<file path="config.mk">
export PLATFORM = ihp-sg13g2
export DESIGN_NAME = tick_timer_flat
export DESIGN_NICKNAME = d
export VERILOG_FILES = /design/src/rtl/tick_timer_if.sv /design/src/rtl/tick_timer.sv /design/src/flat_wrapper.sv
export SDC_FILE = /design/constraint.sdc
export NUM_CORES = 1
export LEC_CHECK = 0
export BUFFER_PORTS_ARGS = -buffer_cell sg13g2_buf_4
export CORE_ASPECT_RATIO = 1.5
export CORE_MARGIN = 24
export CORE_UTILIZATION = 50
export DETAILED_ROUTE_END_ITERATION = 8
export GPL_TIMING_DRIVEN = 0
export HOLD_SLACK_MARGIN = 0.02
export PLACE_DENSITY = 0.69
export SYNTH_ARGS = -nofsm -noshare
export SYNTH_HDL_FRONTEND = slang
export SYNTH_SLANG_ARGS = --single-unit
export TNS_END_PERCENT = 30
</file>
<file path="constraint.sdc">
create_clock -name clk -period 5.5 [get_ports clk]
set_input_delay 1.1 -clock clk [delete_from_list [all_inputs] [get_ports clk]]
set_output_delay 1.1 -clock clk [all_outputs]
set_load 0.005 [all_outputs]
</file>
<file path="src/rtl/tick_timer_if.sv">
// Control/status bundle between the game controller and the tick_timer block.
// master: drives sel/load/period/periodic/start/stop/pause, observes tick/active/cur_count.
// slave:  the timer side of the same signals.
interface tick_timer_if #(
    parameter int WIDTH    = 27,
    parameter int CHANNELS = 4,
    parameter int SEL_W    = 2
);
    logic [SEL_W-1:0]    sel;
    logic                load;
    logic [WIDTH-1:0]    period;
    logic                periodic;
    logic                start;
    logic                stop;
    logic                pause;
    logic [CHANNELS-1:0] tick;
    logic [CHANNELS-1:0] active;
    logic [WIDTH-1:0]    cur_count;

    modport master (
        output sel, load, period, periodic, start, stop, pause,
        input  tick, active, cur_count
    );

    modport slave (
        input  sel, load, period, periodic, start, stop, pause,
        output tick, active, cur_count
    );
endinterface

</file>
<file path="src/rtl/tick_timer.sv">
// Multi-channel programmable tick generator: per-channel period, periodic/one-shot mode, start/stop.
// Ports: clk, reset (async, active-high), bus (tick_timer_if.slave: sel/load/period/periodic/
//        start/stop/pause in; tick/active registered out, cur_count combinational out).
// Optional macro TICK_TIMER_PRESCALE_EN adds a free-running prescaler (parameter PRESCALE)
// that gates which unpaused cycles count.
module tick_timer #(
    parameter int WIDTH    = 27,
    parameter int CHANNELS = 4,
`ifdef TICK_TIMER_PRESCALE_EN
    parameter int PRESCALE = 1,
`endif
    parameter int SEL_W    = 2
) (
    input  logic       clk,
    input  logic       reset,
    tick_timer_if.slave bus
);

    logic [WIDTH-1:0]    per_q [CHANNELS];
    logic [WIDTH-1:0]    cnt_q [CHANNELS];
    logic [CHANNELS-1:0] mode_q;
    logic [CHANNELS-1:0] act_q;
    logic [CHANNELS-1:0] tick_q;
    logic [CHANNELS-1:0] hit;
    logic                count_en;
    logic [WIDTH-1:0]    cur;

    // One-hot channel address; a sel beyond the last channel hits nothing,
    // which makes load/start/stop no-ops and cur_count read zero.
    always_comb begin
        hit = '0;
        for (int i = 0; i < CHANNELS; i++) begin
            if (int'(bus.sel) == i) begin
                hit[i] = 1'b1;
            end
        end
    end

`ifdef TICK_TIMER_PRESCALE_EN
    localparam int PS_W = (PRESCALE > 1) ? $clog2(PRESCALE) : 1;

    logic [PS_W-1:0] ps_q;
    logic            strobe;

    assign strobe = (ps_q == PS_W'(PRESCALE - 1));

    // Free-running; only reset re-aligns it, so start is not phase-aligned to the strobe.
    always_ff @(posedge clk or posedge reset) begin
        if (reset) begin
            ps_q <= '0;
        end else if (!bus.pause) begin
            ps_q <= strobe ? '0 : ps_q + PS_W'(1);
        end
    end

    assign count_en = !bus.pause && strobe;
`else
    assign count_en = !bus.pause;
`endif

    always_ff @(posedge clk or posedge reset) begin
        if (reset) begin
            for (int i = 0; i < CHANNELS; i++) begin
                per_q[i] <= '0;
                cnt_q[i] <= '0;
            end
            mode_q <= '0;
            act_q  <= '0;
            tick_q <= '0;
        end else begin
            for (int i = 0; i < CHANNELS; i++) begin
                tick_q[i] <= 1'b0;
                if (hit[i] && bus.stop) begin
                    act_q[i] <= 1'b0;
                    cnt_q[i] <= '0;
                end else if (hit[i] && bus.start) begin
                    cnt_q[i] <= '0;
                    act_q[i] <= 1'b1;
                end else if (act_q[i] && count_en) begin
                    // >= rather than == so a period shrunk below the running
                    // count terminates on the next counting cycle instead of wrapping.
                    if (cnt_q[i] >= per_q[i]) begin
                        tick_q[i] <= 1'b1;
                        cnt_q[i]  <= '0;
                        if (!mode_q[i]) begin
                            act_q[i] <= 1'b0;
                        end
                    end else begin
                        cnt_q[i] <= cnt_q[i] + WIDTH'(1);
                    end
                end
                // Period/mode update is independent of the counting decision:
                // the compare on this edge still sees the old period.
                if (hit[i] && bus.load) begin
                    per_q[i]  <= bus.period;
                    mode_q[i] <= bus.periodic;
                end
            end
        end
    end

    always_comb begin
        cur = '0;
        for (int i = 0; i < CHANNELS; i++) begin
            if (hit[i]) begin
                cur = cnt_q[i];
            end
        end
    end

    assign bus.tick      = tick_q;
    assign bus.active    = act_q;
    assign bus.cur_count = cur;

endmodule
</file>
<file path="src/flat_wrapper.sv">
// flat-port wrapper written by rule: the top's interface ports become plain ports
module tick_timer_flat 
#(
    parameter int WIDTH    = 27,
    parameter int CHANNELS = 4,

    parameter int SEL_W    = 2
)
  (clk, reset, bus_sel, bus_load, bus_period, bus_periodic, bus_start, bus_stop, bus_pause, bus_tick, bus_active, bus_cur_count);
  tick_timer_if #(.WIDTH(WIDTH), .CHANNELS(CHANNELS), .SEL_W(SEL_W)) bus_i ();
  input  logic clk;
  input  logic reset;
  input wire logic [$bits(bus_i.sel)-1:0] bus_sel;
  input wire logic [$bits(bus_i.load)-1:0] bus_load;
  input wire logic [$bits(bus_i.period)-1:0] bus_period;
  input wire logic [$bits(bus_i.periodic)-1:0] bus_periodic;
  input wire logic [$bits(bus_i.start)-1:0] bus_start;
  input wire logic [$bits(bus_i.stop)-1:0] bus_stop;
  input wire logic [$bits(bus_i.pause)-1:0] bus_pause;
  output wire logic [$bits(bus_i.tick)-1:0] bus_tick;
  output wire logic [$bits(bus_i.active)-1:0] bus_active;
  output wire logic [$bits(bus_i.cur_count)-1:0] bus_cur_count;
  assign bus_i.sel = bus_sel;
  assign bus_i.load = bus_load;
  assign bus_i.period = bus_period;
  assign bus_i.periodic = bus_periodic;
  assign bus_i.start = bus_start;
  assign bus_i.stop = bus_stop;
  assign bus_i.pause = bus_pause;
  assign bus_tick = bus_i.tick;
  assign bus_active = bus_i.active;
  assign bus_cur_count = bus_i.cur_count;
  tick_timer #(.WIDTH(WIDTH), .CHANNELS(CHANNELS), .SEL_W(SEL_W)) u_core (.clk(clk), .reset(reset), .bus(bus_i));
endmodule
</file>
<file path="ihp-sg13g2_excerpts/config.mk">
# Some lines of ihp-sg13g2/config.mk
# The design's config.mk overrides what is set with ?=.
export DONT_USE_CELLS += \
sg13g2_lgcp_1 \
sg13g2_sighold \
sg13g2_slgcp_1 \
sg13g2_dfrbp_2
export MIN_ROUTING_LAYER    ?= Metal2
export MAX_ROUTING_LAYER    ?= Metal5
</file>
<file path="ihp-sg13g2_excerpts/tech.lef">
# Some lines of ihp-sg13g2/lef/sg13g2_tech.lef
LAYER Metal2
  TYPE ROUTING ;
  DIRECTION VERTICAL ;
  PITCH 0.48 ;
  WIDTH 0.20 ;
END Metal2
LAYER Metal3
  TYPE ROUTING ;
  DIRECTION HORIZONTAL ;
  PITCH 0.42 ;
  WIDTH 0.20 ;
END Metal3
LAYER Metal4
  TYPE ROUTING ;
  DIRECTION VERTICAL ;
  PITCH 0.48 ;
  WIDTH 0.20 ;
END Metal4
LAYER Metal5
  TYPE ROUTING ;
  DIRECTION HORIZONTAL ;
  PITCH 0.42 ;
  WIDTH 0.20 ;
END Metal5
# Some lines of ihp-sg13g2/lef/sg13g2_stdcell.lef
SITE CoreSite
  CLASS CORE ;
  SIZE 0.48 BY 3.78 ;
END CoreSite
</file>
<file path="ihp-sg13g2_excerpts/setRC.tcl">
# Some lines of ihp-sg13g2/setRC.tcl
# Resistance in kohm and capacitance in pF, per um of wire. Final timing uses extracted values instead.
set_layer_rc -layer Metal2 -resistance 2.53519E-03 -capacitance 1.69121E-04
set_layer_rc -layer Metal3 -resistance 1.54329E-03 -capacitance 1.82832E-04
set_layer_rc -layer Metal4 -resistance 6.31424E-04 -capacitance 1.66454E-04
set_layer_rc -layer Metal5 -resistance 6.84051E-04 -capacitance 8.57431E-05
set_wire_rc -signal -resistance 2.07259E-03 -capacitance 1.73072E-04
set_wire_rc -clock -resistance 2.48603E-03 -capacitance 1.44812E-04
</file>
<file path="ihp-sg13g2_excerpts/cells.lib">
/* An excerpt, not the whole library; the values are those that the flow read. Cells: for some kinds
   of gate, the type with the most instances after synthesis (run 1). Some cells of the worst setup
   path after synthesis (run 1) are included. Delay tables are given for some arcs of that path, cut
   to the rows and columns near its slews and loads. Of an arc's conditions, only those that set its
   delay on the path are kept. Other cells, attributes and tables are omitted. */
/* ihp-sg13g2/lib/sg13g2_stdcell_typ_1p20V_25C.lib */
library (sg13g2_stdcell_typ_1p20V_25C) {
  delay_model : table_lookup;
  capacitive_load_unit (1,pf);
  leakage_power_unit : "1pW";
  time_unit : "1ns";
  voltage_unit : "1V";
  nom_temperature : 25;
  nom_voltage : 1.2;
  operating_conditions (sg13g2_stdcell_typ_1p20V_25C) {
    process : 1;
    temperature : 25;
    voltage : 1.2;
  }
  lu_table_template (TIMING_DELAY_7x7ds1) {
    variable_1 : input_net_transition;
    variable_2 : total_output_net_capacitance;
  }
  cell (sg13g2_buf_1) {
    area : 7.2576;
    pin (X) {
      direction : "output";
      function : "A";
      timing () {
        related_pin : "A";
        timing_sense : positive_unate;
        timing_type : combinational;
        cell_rise (TIMING_DELAY_7x7ds1) {
          index_1 ("0.0186, 0.0966, 0.174, 0.3294");
          index_2 ("0.0648, 0.108");
          values ( \
            "0.230819, 0.350969", \
            "0.26469, 0.385024", \
            "0.286279, 0.406452", \
            "0.317797, 0.437829" \
          );
        }
      }
    }
    pin (A) {
      direction : "input";
      capacitance : 0.00226339;
    }
  }
  cell (sg13g2_buf_4) {
    area : 14.5152;
    pin (X) {
      direction : "output";
      function : "A";
      timing () {
        related_pin : "A";
        timing_sense : positive_unate;
        timing_type : combinational;
        cell_rise (TIMING_DELAY_7x7ds1) {
          index_1 ("0.0186, 0.0966");
          index_2 ("0.001, 0.0936, 0.156");
          values ( \
            "0.0708627, 0.146472, 0.190494", \
            "0.112562, 0.189354, 0.233147" \
          );
        }
      }
    }
    pin (A) {
      direction : "input";
      capacitance : 0.00370215;
    }
  }
  cell (sg13g2_dfrbpq_1) {
    area : 48.9888;
    cell_leakage_power : 510.516;
    pin (Q) {
      direction : "output";
      function : "IQ";
    }
    pin (CLK) {
      direction : "input";
      capacitance : 0.00276968;
    }
    pin (D) {
      direction : "input";
      capacitance : 0.00141962;
    }
    pin (RESET_B) {
      direction : "input";
      capacitance : 0.00508666;
    }
    ff (IQ,IQN) {
      clear : "RESET_B'";
      clocked_on : "CLK";
      next_state : "D";
    }
  }
  cell (sg13g2_mux2_1) {
    area : 18.144;
    cell_leakage_power : 246.339;
    pin (X) {
      direction : "output";
      function : "(!S*A0)+(S*A1)";
    }
    pin (A0) {
      direction : "input";
      capacitance : 0.00278055;
    }
    pin (A1) {
      direction : "input";
      capacitance : 0.00288461;
    }
    pin (S) {
      direction : "input";
      capacitance : 0.00505031;
    }
  }
  cell (sg13g2_mux4_1) {
    area : 38.1024;
    pin (X) {
      direction : "output";
      function : "(A0*(!S0*!S1))+(A1*(S0*!S1))+(A2*(!S0*S1))+(A3*(S0*S1))";
      timing () {
        related_pin : "S0";
        timing_sense : negative_unate;
        timing_type : combinational;
        when : "(A2 * !A3 * S1)";
        cell_fall (TIMING_DELAY_7x7ds1) {
          index_1 ("0.3294, 0.6408");
          index_2 ("0.001, 0.0234");
          values ( \
            "0.296848, 0.377372", \
            "0.352369, 0.433161" \
          );
        }
      }
    }
    pin (A0) {
      direction : "input";
      capacitance : 0.0027824;
    }
    pin (A1) {
      direction : "input";
      capacitance : 0.00275974;
    }
    pin (A2) {
      direction : "input";
      capacitance : 0.00278105;
    }
    pin (A3) {
      direction : "input";
      capacitance : 0.00284281;
    }
    pin (S0) {
      direction : "input";
      capacitance : 0.00824878;
    }
    pin (S1) {
      direction : "input";
      capacitance : 0.00501805;
    }
  }
  cell (sg13g2_nand2b_1) {
    area : 9.072;
    cell_leakage_power : 128.618;
    pin (Y) {
      direction : "output";
      function : "!(!A_N*B)";
    }
    pin (A_N) {
      direction : "input";
      capacitance : 0.00224218;
    }
    pin (B) {
      direction : "input";
      capacitance : 0.00302537;
    }
  }
  cell (sg13g2_nor2_1) {
    area : 7.2576;
    cell_leakage_power : 82.9235;
    pin (Y) {
      direction : "output";
      function : "!(A+B)";
    }
    pin (A) {
      direction : "input";
      capacitance : 0.00304068;
    }
    pin (B) {
      direction : "input";
      capacitance : 0.00291906;
    }
  }
  cell (sg13g2_o21ai_1) {
    area : 9.072;
    cell_leakage_power : 126.64;
    pin (Y) {
      direction : "output";
      function : "!((A1+A2)*B1)";
    }
    pin (A1) {
      direction : "input";
      capacitance : 0.00337155;
    }
    pin (A2) {
      direction : "input";
      capacitance : 0.0033406;
    }
    pin (B1) {
      direction : "input";
      capacitance : 0.00320963;
    }
  }
}
</file>
# Cells and area after synthesis (run 1), for the excerpt's cell types

Cells by type:

| cell type                     | number | area of all instances (um2) |
|---|---|---|
| dfrbpq_1                      | 228    | 11169.4 |
| mux2_1                        | 117    | 2122.8 |
| nand2b_1                      | 88     | 798.3 |
| nor2_1                        | 85     | 616.9 |
| o21ai_1                       | 62     | 562.5 |
| buf_1                         | 62     | 450.0 |
| mux4_1                        | 27     | 1028.8 |
| buf_4                         | 14     | 203.2 |
| types not in the excerpt (30) | 706    | 7398.7 |
| all cells                     | 1389   | 24350.6 |

# Cell delays on the worst setup path before layout (run 1)

Ideal clock, no wire load.

Kind: input-to-output
Arrival at the input port: 1.1000 ns

Arcs:

| cell type | arc   | edge in and out | slew at the input (ns) | output load (pF) | cell delay (ns) |
|---|---|---|---|---|---|
| buf_4     | A->X  | rise->rise      | 0.0000                 | 0.0273           | 0.0823 |
| buf_1     | A->X  | rise->rise      | 0.0434                 | 0.0766           | 0.2743 |
| buf_1     | A->X  | rise->rise      | 0.3182                 | 0.0936           | 0.3954 |
| mux4_1    | S0->X | rise->fall      | 0.3875                 | 0.0050           | 0.3216 |

Arrival time: 2.1736 ns
Data required time: 4.4000 ns
Path slack: 2.2264 ns

==> flow_metrics.py, run 1 <==
metrics = {
    "clock_network": {
        "htree_levels": 3,
        "cts_tree": "built",
        "holdBufCountCts": 0,
        "cts.sinks": 228,
        "clk_latency_ps": 290,
        "cts_root_buf": "buf_8",
        "cts_setup_buffers": 0,
        "cts_buffers": 38,
        "clk_pin_slew_ps": 20,
        "cts_resized": 0,
        "clock_path_buffers": 3,
    },
    "global_route": {
        "grt_pass1_wl_um": 79550,
        "grt_max_degree": 9,
        "grt_usage_pct": 9.689,
        "grt_pass1_vias": 10560,
        "antenna_found_initial": 0,
        "grt_overflow_total": 0,
    },
    "die": {
        "fp-row-count": 70,
        "coreArea_mm2": 0.04763,
        "ios": 71,
        "fp.dieArea_mm2": 0.07263,
        "start_util_pct": 51.13,
        "tap_cells": 0,
        "chipHeight_um": 318.3,
        "die_x_um": 228.2,
    },
    "detailed_routing": {
        "drtAntennaViolNets": 0,
        "avgViaCountPerCell": 6.786,
        "wl_metal4_um": 2803,
        "metal2_length_um": 29090,
        "via_count": 10720,
        "wl_per_cell_um": 33.71,
        "wl_um": 53260,
        "dr_wl_metal3_um": 21370,
        "drtIter0Drc": 681,
        "drc": 0,
        "dr.pass1.iters": 4,
    },
    "logic_synthesis": {
        "synth-main-ff-cell": "dfrbpq_1",
        "netlist_top_cells_count": "dfrbpq_1, mux2_1, nand2b_1",
        "ys_seq_elements": 228,
        "synth_area_leaders": "dfrbpq_1, mux2_1, mux4_1",
        "yosysMostFrequentCell": "dfrbpq_1",
        "yosysSeqAreaShare_pct": 45.87,
        "synth_nets": 1425,
        "synth_top_cell_by_area": "dfrbpq_1",
        "synth_top_area_share_pct": 45.87,
        "synthCells": 1389,
        "synth.avg_cell_area_um2": 17.53,
        "ys_types": 38,
        "yosysWarningCount": 1,
        "syn_area_mm2": 0.02435,
    },
    "critical_path": {
        "critical_path_class": "primary input to output pin",
        "r2r_cells": 14,
        "worstSetupStartpointType": "primary input",
        "r2r-end": "u_core.cnt_q[11]",
        "reg2reg_from": "u_core.cnt_q[4]",
        "cp.required_ps": 4400,
        "regToRegSetupSlack_ps": 3140,
        "crit_path_end_kind": "output pin",
        "cp_max_fo": 8,
        "cp.arrival_ps": 2690,
    },
    "layout": {
        "area_growth_pct": 13.31,
        "n_antenna_cell": 0,
        "nets": 1614,
        "layout-drive-gt1-share_pct": 12.09,
        "design_area_mm2": 0.02759,
    },
    "min_path": {
        "holdPathStages": 2,
        "min_to": "u_core.bus.active[2]",
        "hp-start": "u_core.bus.active[2]",
        "hold_class": "flop to flop",
    },
    "timing": {
        "rsz0062_at_grt": "no",
        "fin_crit_ps": 3792,
        "slew_headroom_pct": 82.43,
        "tightest_slew_ps": 440.6,
        "setup-violations-final": 0,
        "setup_tns_ps": 0,
        "hold_violations": 0,
        "fin_hold_ws_ps": 302.2,
        "slew_viol_final": 0,
        "clock.fmax_mhz": 263.7,
        "drv_fanout": 0,
        "post-route-period-util_pct": 68.94,
        "finClkSkew_ps": 11.67,
        "setup_ws_ps": 1708,
    },
    "pwr": {
        "swShare_pct": 19.35,
        "p_int_mw": 3.791,
        "power.sequential.fraction_pct": 55.4,
        "p_per_area_mw_per_mm2": 170.4,
        "power.switching_mw": 0.9099,
        "combPwrFrac_pct": 13.1,
        "vdd_ir_drop_max_mv": 2.317,
        "p_total_mw": 4.702,
        "p_leak_nw": 1438,
        "clockPowerShare_pct": 31.5,
    },
    "place": {
        "dpl-instance-area_mm2": 0.02592,
        "dp_hpwl_um": 42610,
        "gp_congestion": 0.5401,
        "port_buffers": 67,
        "dp_slack_ps": 1701,
    },
    "job": {
        "drv_cap": 0,
    },
    "run_status": {
        "outcome": "finished, final reports clean",
    },
}
## worst max-delay path by stage
| stage | depth (start not counted) | endpoint | startpoint | slack, ps |
|---|---|---|---|---|
| final | 7 | bus_cur_count[17] | bus_sel[0] | 1710 |
| after global routing | 7 | bus_cur_count[17] | bus_sel[0] | 1610 |
| after CTS | 7 | bus_cur_count[17] | bus_sel[0] | 1680 |
| after detailed placement | 7 | bus_cur_count[17] | bus_sel[0] | 1700 |
| after global placement | 2 | u_core.cnt_q[24] | reset | -1370 |
| after floorplan | 1 | u_core.bus.active[0] | reset | 330 |
## area by class of cell
cell class / count / area, um^2
Clock inverter: 1 / 10.89
Timing Repair Buffer: 149 / 1568
Sequential cell: 228 / 11170
Clock buffer: 41 / 1664
Fill cell: 2487 / 20030
Inverter: 56 / 304.8
Buffer: 127 / 1297
Multi-Input combinational cell: 978 / 11580
## through the flow
step	instances	utilization, %
CTS	1580	57.94
global route	1580	57.94
detailed placement	1538	54.42
finish	1580	57.94
floorplan	1389	-
global placement	1456	53.17
## worst max-delay path, cell delays in order
cell and delay [ps]:
buf_4 100, buf_1 120, buf_1 330, buf_1 220, buf_1 350, mux4_1 360, buf_4 100
## flip-flops by register name, summed over array words and instances (netlist names)
| name | flops |
|---|---|
| u_core.bus.tick | 4 |
| u_core.per_q | 108 |
| u_core.mode_q | 4 |
| u_core.cnt_q | 108 |
| u_core.bus.active | 4 |
## cell families (layout without fill, tap and decap cells)
kind of cell / Yosys count / in the layout / share of synthesized area [%]
flip-flops: 228 / 228 / 45.87
XOR/XNOR: 113 / 113 / 6.736
buffers and inverters: 183 / 374 / 6.579
AO/OA/AOI/OAI: 164 / 164 / 6.973
AND/OR/NAND/NOR: 557 / 557 / 20.90
multiplexers: 144 / 144 / 12.94
## layer usage
layer	share of wire, %	up-vias	global-route usage, %
Metal1	-	5334	-
Metal2	55	5078	25.39
Metal3	40	310	13.66
Metal4	5.3	0	0.9260
Metal5	0	-	0
## cells in the final DEF, fill, tap and decap left out, types with 6 or more instances in the layout
cell type | synthesis | routed
dfrbpq_1 | 228 | 228
buf_1 | 62 | 144
mux2_1 | 117 | 117
nand2b_1 | 88 | 88
nor2_1 | 85 | 85
nor2b_1 | 82 | 82
buf_4 | 14 | 81
nand2_1 | 65 | 65
o21ai_1 | 62 | 62
xor2_1 | 58 | 58
inv_1 | 56 | 56
xnor2_1 | 55 | 55
nor3_1 | 54 | 54
a21oi_1 | 50 | 50
nand3_1 | 49 | 49
buf_2 | 40 | 40
buf_16 | 1 | 33
and2_1 | 28 | 28
mux4_1 | 27 | 27
nand4_1 | 24 | 24
a221oi_1 | 21 | 21
nor4_1 | 20 | 20
buf_8 | 10 | 19
a21o_1 | 18 | 18
a22oi_1 | 11 | 11
and4_1 | 11 | 11
and3_1 | 11 | 11
or2_1 | 10 | 10
nand3b_1 | 8 | 8
nor2b_2 | 6 | 6
## power groups by stage
stage          Clock [mW]  Combinational (mW)  Sequential [mW]
6_report             1.48               0.616             2.61
5_1_grt              1.54               0.674             2.62
4_1_cts              1.48               0.615             2.61
3_5_place_dp            0               0.609             2.62
3_3_place_gp            0               0.579             2.66
2_1_floorplan           0               0.444             2.61
Power figures use the tool's default switching activity.
==> inputs of run 2 (changes only) <==
==> constraint.sdc (replaced) <==
create_clock -name clk -period 3.5 [get_ports clk]
set_input_delay 0.7 -clock clk [delete_from_list [all_inputs] [get_ports clk]]
set_output_delay 0.7 -clock clk [all_outputs]
set_load 0.005 [all_outputs]
==> flow_metrics.py, run 2 (synthesis results as in run 1) <==
metrics = {
    "run_status": {
        "outcome": "finished, final reports clean",
    },
    "clock_network": {
        "cts_root_buf": "buf_8",
        "cts_buffers": 38,
        "cts_setup_buffers": 0,
        "cts_resized": 0,
        "htree_levels": 3,
        "clk_pin_slew_ps": 20,
        "clk_latency_ps": 300,
        "cts.sinks": 228,
        "holdBufCountCts": 0,
        "clock_path_buffers": 3,
        "cts_tree": "built",
    },
    "place": {
        "dp_slack_ps": 453.3,
        "gp_congestion": 0.5342,
        "port_buffers": 67,
        "dp_hpwl_um": 41880,
    },
    "critical_path": {
        "critical_path_class": "primary input to output pin",
        "critical_path.max_stage_delay_ps": 380,
        "r2r_cells": 14,
        "reg2reg_from": "u_core.cnt_q[4]",
        "cp-startpoint": "bus_sel[0]",
        "path_depth": 7,
        "cp.required_ps": 2800,
        "regToRegSetupSlack_ps": 1130,
        "cp.arrival_ps": 2320,
        "crit_path_end_kind": "output pin",
        "critPathTopFamily": "buffers and inverters",
        "crit_slowest_cell": "mux4_1",
        "cp_max_fo": 8,
        "worstSetupStartpointType": "primary input",
        "critPathMostFrequentCell": "buf_1",
        "cp.buffers_inverters": 6,
        "crit_chain": "buf_4, buf_1, buf_1, buf_1, buf_1, mux4_1, buf_4",
    },
    "pwr": {
        "p_int_mw": 5.957,
        "combPwrFrac_pct": 13.1,
        "p_per_area_mw_per_mm2": 267.8,
        "power.sequential.fraction_pct": 55.4,
        "p_total_mw": 7.389,
        "vdd_ir_drop_max_mv": 3.906,
        "swShare_pct": 19.35,
        "clockPowerShare_pct": 31.5,
        "power.switching_mw": 1.430,
        "p_leak_nw": 1443,
    },
    "timing": {
        "tightest_slew_ps": 392.6,
        "hold_violations": 0,
        "fin_crit_ps": 3023,
        "slew_headroom_pct": 84.34,
        "drv_fanout": 0,
        "clock.fmax_mhz": 330.8,
        "post-route-period-util_pct": 86.38,
        "setup-violations-final": 0,
        "fin_hold_ws_ps": 300.3,
        "finClkSkew_ps": 11.71,
        "rsz0062_at_grt": "no",
        "setup_tns_ps": 0,
        "slew_viol_final": 0,
        "setup_ws_ps": 476.6,
    },
    "detailed_routing": {
        "drtIter0Drc": 726,
        "wl_per_cell_um": 33.48,
        "drtAntennaViolNets": 0,
        "dr.pass1.iters": 7,
        "wl_um": 52900,
        "drc": 0,
        "via_count": 10760,
        "avgViaCountPerCell": 6.809,
    },
    "die": {
        "coreArea_mm2": 0.04763,
        "die_x_um": 228.2,
        "tap_cells": 0,
        "start_util_pct": 51.13,
        "ios": 71,
        "chipHeight_um": 318.3,
        "fp-row-count": 70,
        "fp.dieArea_mm2": 0.07263,
    },
    "layout": {
        "nets": 1614,
        "n_antenna_cell": 0,
        "layout_commonest_cell": "dfrbpq_1",
        "final_core_util_pct": 57.94,
        "fill_cells": 2472,
        "top_regs": "u_core.cnt_q: 108 flops, u_core.per_q: 108 flops",
        "area_growth_pct": 13.32,
        "most-common-layout-cells": "dfrbpq_1, buf_1, mux2_1",
        "layout-drive-gt1-share_pct": 12.15,
    },
    "job": {
        "drv_cap": 0,
    },
    "global_route": {
        "busiest_layer": "Metal2",
        "grt_max_degree": 9,
        "antenna_found_initial": 0,
        "grt_usage_pct": 9.527,
        "grt_overflow_total": 0,
        "grt_use_metal2_pct": 25.60,
        "grt_pass1_vias": 10450,
        "metal4_usage_pct": 0.4511,
        "grt_pass1_wl_um": 78520,
        "grtUsagemetal3_pct": 13.30,
    },
    "min_path": {
        "holdPathStages": 2,
        "hold_class": "flop to flop",
        "hp-start": "u_core.bus.active[2]",
    },
}
==> run 2: per-layer routing <==
layer / up-vias / wire length [um]
Metal3: 350 / 21080
Metal4: 4 / 2857
Metal2: 5050 / 28960
Metal1: 5354 / -
Metal5: - / 7
==> run 2: path summary, 6_finish.rpt <==
| kind | end |
|---|---|
| max in group asynchronous | u_core.per_q[87] |
| min in group asynchronous | u_core.per_q[27] |
| max reg2reg | u_core.cnt_q[18] |
| min | u_core.bus.active[2] |
| max | bus_cur_count[17] |
| min reg2reg | u_core.bus.active[2] |
==> run 2: area by class of cell <==
| cell class | instances | area, um^2 | share of cell area (%) |
|---|---|---|---|
| inverters | 56 | 306.6 | 1.111 |
| clock inverters | 1 | 10.89 | 0.03945 |
| plain buffers | 127 | 1297 | 4.701 |
| multi-input cells | 978 | 11580 | 41.96 |
| repair buffers | 149 | 1568 | 5.681 |
| clock buffers | 41 | 1664 | 6.029 |
| flip-flops and latches | 228 | 11170 | 40.48 |
==> run 2: through the flow <==
step           area (um^2)  std cells
2_1_floorplan        24350       1389
3_3_place_gp         25330       1456
3_5_place_dp         25920       1538
4_1_cts              27600       1580
5_1_grt              27600       1580
6_report             27600       1580
==> run 2: power groups by stage <==
stage,clock [mW],sequential (mW),combinational [mW]
2_1_floorplan,0,4.08,0.698
3_3_place_gp,0,4.14,0.904
3_5_place_dp,0,4.12,0.954
4_1_cts,2.34,4.10,0.964
5_1_grt,2.43,4.12,1.05
6_report,2.33,4.10,0.964
==> run 2: worst min-delay path, stage by stage, from the launching register on <==
cell and delay (ps):
dfrbpq_1 180, a21oi_1 50, a221oi_1 30
==> inputs of run 3 (changes only) <==
--- a/config.mk
+++ b/config.mk
@@ -5,6 +5,7 @@
 export SDC_FILE = /design/constraint.sdc
 export NUM_CORES = 1
 export LEC_CHECK = 0
+export ABC_AREA = 1
 export BUFFER_PORTS_ARGS = -buffer_cell sg13g2_buf_4
 export CORE_ASPECT_RATIO = 1.5
 export CORE_MARGIN = 24
==> flow_metrics.py, run 3 <==
metrics = {
    "logic_synthesis": {
        "synth_nets": 1652,
        "yosysSeqAreaShare_pct": 48.84,
        "synthCells": 1616,
        "synth_top_area_share_pct": 48.84,
        "yosysMostFrequentCell": "nand2_1",
        "yosysWarningCount": 1,
        "synth_top_cell_by_area": "dfrbpq_1",
        "ys_seq_elements": 228,
        "netlist_top_cells_count": "nand2_1, inv_1, dfrbpq_1",
        "syn_area_mm2": 0.02287,
        "synth.avg_cell_area_um2": 14.15,
        "synth_area_leaders": "dfrbpq_1, nand2_1, o21ai_1",
        "synth-main-ff-cell": "dfrbpq_1",
        "ys_types": 31,
    },
    "timing": {
        "tightest_slew_ps": 628.3,
        "fin_hold_ws_ps": 286.4,
        "setup-violations-final": 0,
        "setup_tns_ps": 0,
        "hold_violations": 0,
        "slew_viol_final": 0,
        "fin_crit_ps": 2859,
        "drv_fanout": 0,
        "setup_ws_ps": 640.7,
        "clock.fmax_mhz": 349.7,
        "slew_headroom_pct": 74.94,
        "post-route-period-util_pct": 81.69,
        "finClkSkew_ps": 9.209,
        "rsz0062_at_grt": "no",
    },
    "critical_path": {
        "crit_chain": "buf_4, inv_4, nand2_2, inv_1, buf_1, buf_1, buf_1, buf_1, a22oi_1, nand2_1, buf_4",
        "r2r_cells": 27,
        "crit_path_end_kind": "output pin",
        "cp_max_fo": 8,
        "critical_path_class": "primary input to output pin",
        "worstSetupStartpointType": "primary input",
        "cp.arrival_ps": 2160,
        "critical_path.max_stage_delay_ps": 320,
        "crit_slowest_cell": "buf_1",
        "cp-startpoint": "bus_sel[1]",
        "reg2reg_from": "u_core.cnt_q[29]",
        "cp.required_ps": 2800,
        "critPathMostFrequentCell": "buf_1",
    },
    "detailed_routing": {
        "wl_per_cell_um": 30.98,
        "drtIter0Drc": 848,
        "via_count": 11650,
        "drc": 0,
        "drtAntennaViolNets": 0,
        "wl_um": 56190,
        "avgViaCountPerCell": 6.421,
        "dr.pass1.iters": 5,
    },
    "min_path": {
        "holdPathStages": 2,
        "hp-start": "u_core.per_q[48]",
        "hold_class": "flop to flop",
    },
    "layout": {
        "design_area_mm2": 0.02618,
        "nets": 1848,
        "area_growth_pct": 14.47,
        "final_core_util_pct": 58.46,
        "most-common-layout-cells": "nand2_1, inv_1, dfrbpq_1",
        "final_cells": 1814,
        "n_antenna_cell": 0,
        "layout_commonest_cell": "nand2_1",
        "layout-drive-gt1-share_pct": 9.868,
        "top_regs": "u_core.cnt_q: 108 flops, u_core.per_q: 108 flops",
    },
    "clock_network": {
        "clk_latency_ps": 290,
        "htree_levels": 3,
        "clock_path_buffers": 3,
        "cts.sinks": 228,
        "cts_tree": "built",
        "cts_root_buf": "buf_8",
        "holdBufCountCts": 0,
        "cts_setup_buffers": 0,
        "clk_pin_slew_ps": 30,
        "cts_buffers": 38,
        "cts_resized": 0,
    },
    "die": {
        "start_util_pct": 51.07,
        "fp.dieArea_mm2": 0.06901,
        "chipHeight_um": 310.0,
        "die_x_um": 222.6,
        "coreArea_mm2": 0.04479,
        "tap_cells": 0,
        "fp-row-count": 68,
        "ios": 71,
    },
    "place": {
        "port_buffers": 69,
        "dp_hpwl_um": 44820,
        "dpl-instance-area_mm2": 0.02451,
        "dp_slack_ps": 623.4,
        "gp_congestion": 0.4859,
        "placed_cells": 1772,
    },
    "pwr": {
        "p_per_area_mw_per_mm2": 270.4,
        "p_total_mw": 7.080,
        "p_leak_nw": 1290,
        "vdd_ir_drop_max_mv": 8.026,
    },
    "global_route": {
        "grt_overflow_total": 0,
        "grt_pass1_vias": 10960,
        "antenna_found_initial": 0,
        "grt_pass1_wl_um": 82620,
        "grt_usage_pct": 10.70,
        "grt_max_degree": 9,
    },
    "run_status": {
        "outcome": "finished, final reports clean",
    },
    "job": {
        "drv_cap": 0,
    },
}
==> run 3: changes by cell type after synthesis, sizes merged, moves of 55 or more <==
| cell | delta |
|---|---|
| xor2 | -55 |
| mux2 | -117 |
| nand2b | -57 |
| nor2 | +112 |
| o21ai | +92 |
| a22oi | +88 |
| inv | +180 |
| nand2 | +273 |
| nor2b | -64 |
==> run 3: layout make-up <==
| class | count | area, um^2 |
|---|---|---|
| fillers | 2521 | 18600 |
| flip-flops and latches | 228 | 11170 |
| multi-input cells | 1078 | 9689 |
| clock buffers | 41 | 1664 |
| repair buffers | 156 | 1633 |
| inverters | 236 | 1303 |
| plain buffers | 74 | 714.9 |
| clock inverters | 1 | 10.89 |
==> run 3: critical path, delay by kind of cell <==
| kind | cells | cell delay (ps) |
|---|---|---|
| AOI/OAI and AO/OA | 1 | 150 |
| and+or+nand+nor | 2 | 110 |
| buffers and inverters | 8 | 1180 |
==> run 3: power by group <==
group / switching, mW / internal [mW]
registers: 0.138 / 3.89
clock network: 0.795 / 1.52
logic: 0.457 / 0.284
total: 1.39 / 5.69
==> run 3: layer usage <==
| layer | routed length (um) | GRT usage, % | vias to the layer above | share of wire, % |
|---|---|---|---|---|
| Metal2 | 29530 | 27.63 | 5382 | 53 |
| Metal4 | 3973 | 0.9022 | 12 | 7.1 |
| Metal5 | 85 | 0 | - | 0.15 |
| Metal1 | - | - | 5793 | - |
| Metal3 | 22600 | 15.46 | 460 | 40 |
==> run 3: final timing paths <==
check | end | slack (ps)
max | bus_cur_count[25] | 640
min | u_core.per_q[48] | 290
max reg2reg | u_core.cnt_q[37] | 1030
min reg2reg | u_core.per_q[48] | 290
max in group asynchronous | u_core.per_q[5] | 1720
min in group asynchronous | u_core.per_q[92] | 980
==> run 3: cells by family (layout without fill, tap and decap cells) <==
logic type	Yosys count	count (layout)	synth area share [%]
simple gates	712	712	25.28
buf+inv	310	508	8.814
compound gates	299	299	12.82
flops	228	228	48.84
xor+xnor	67	67	4.252
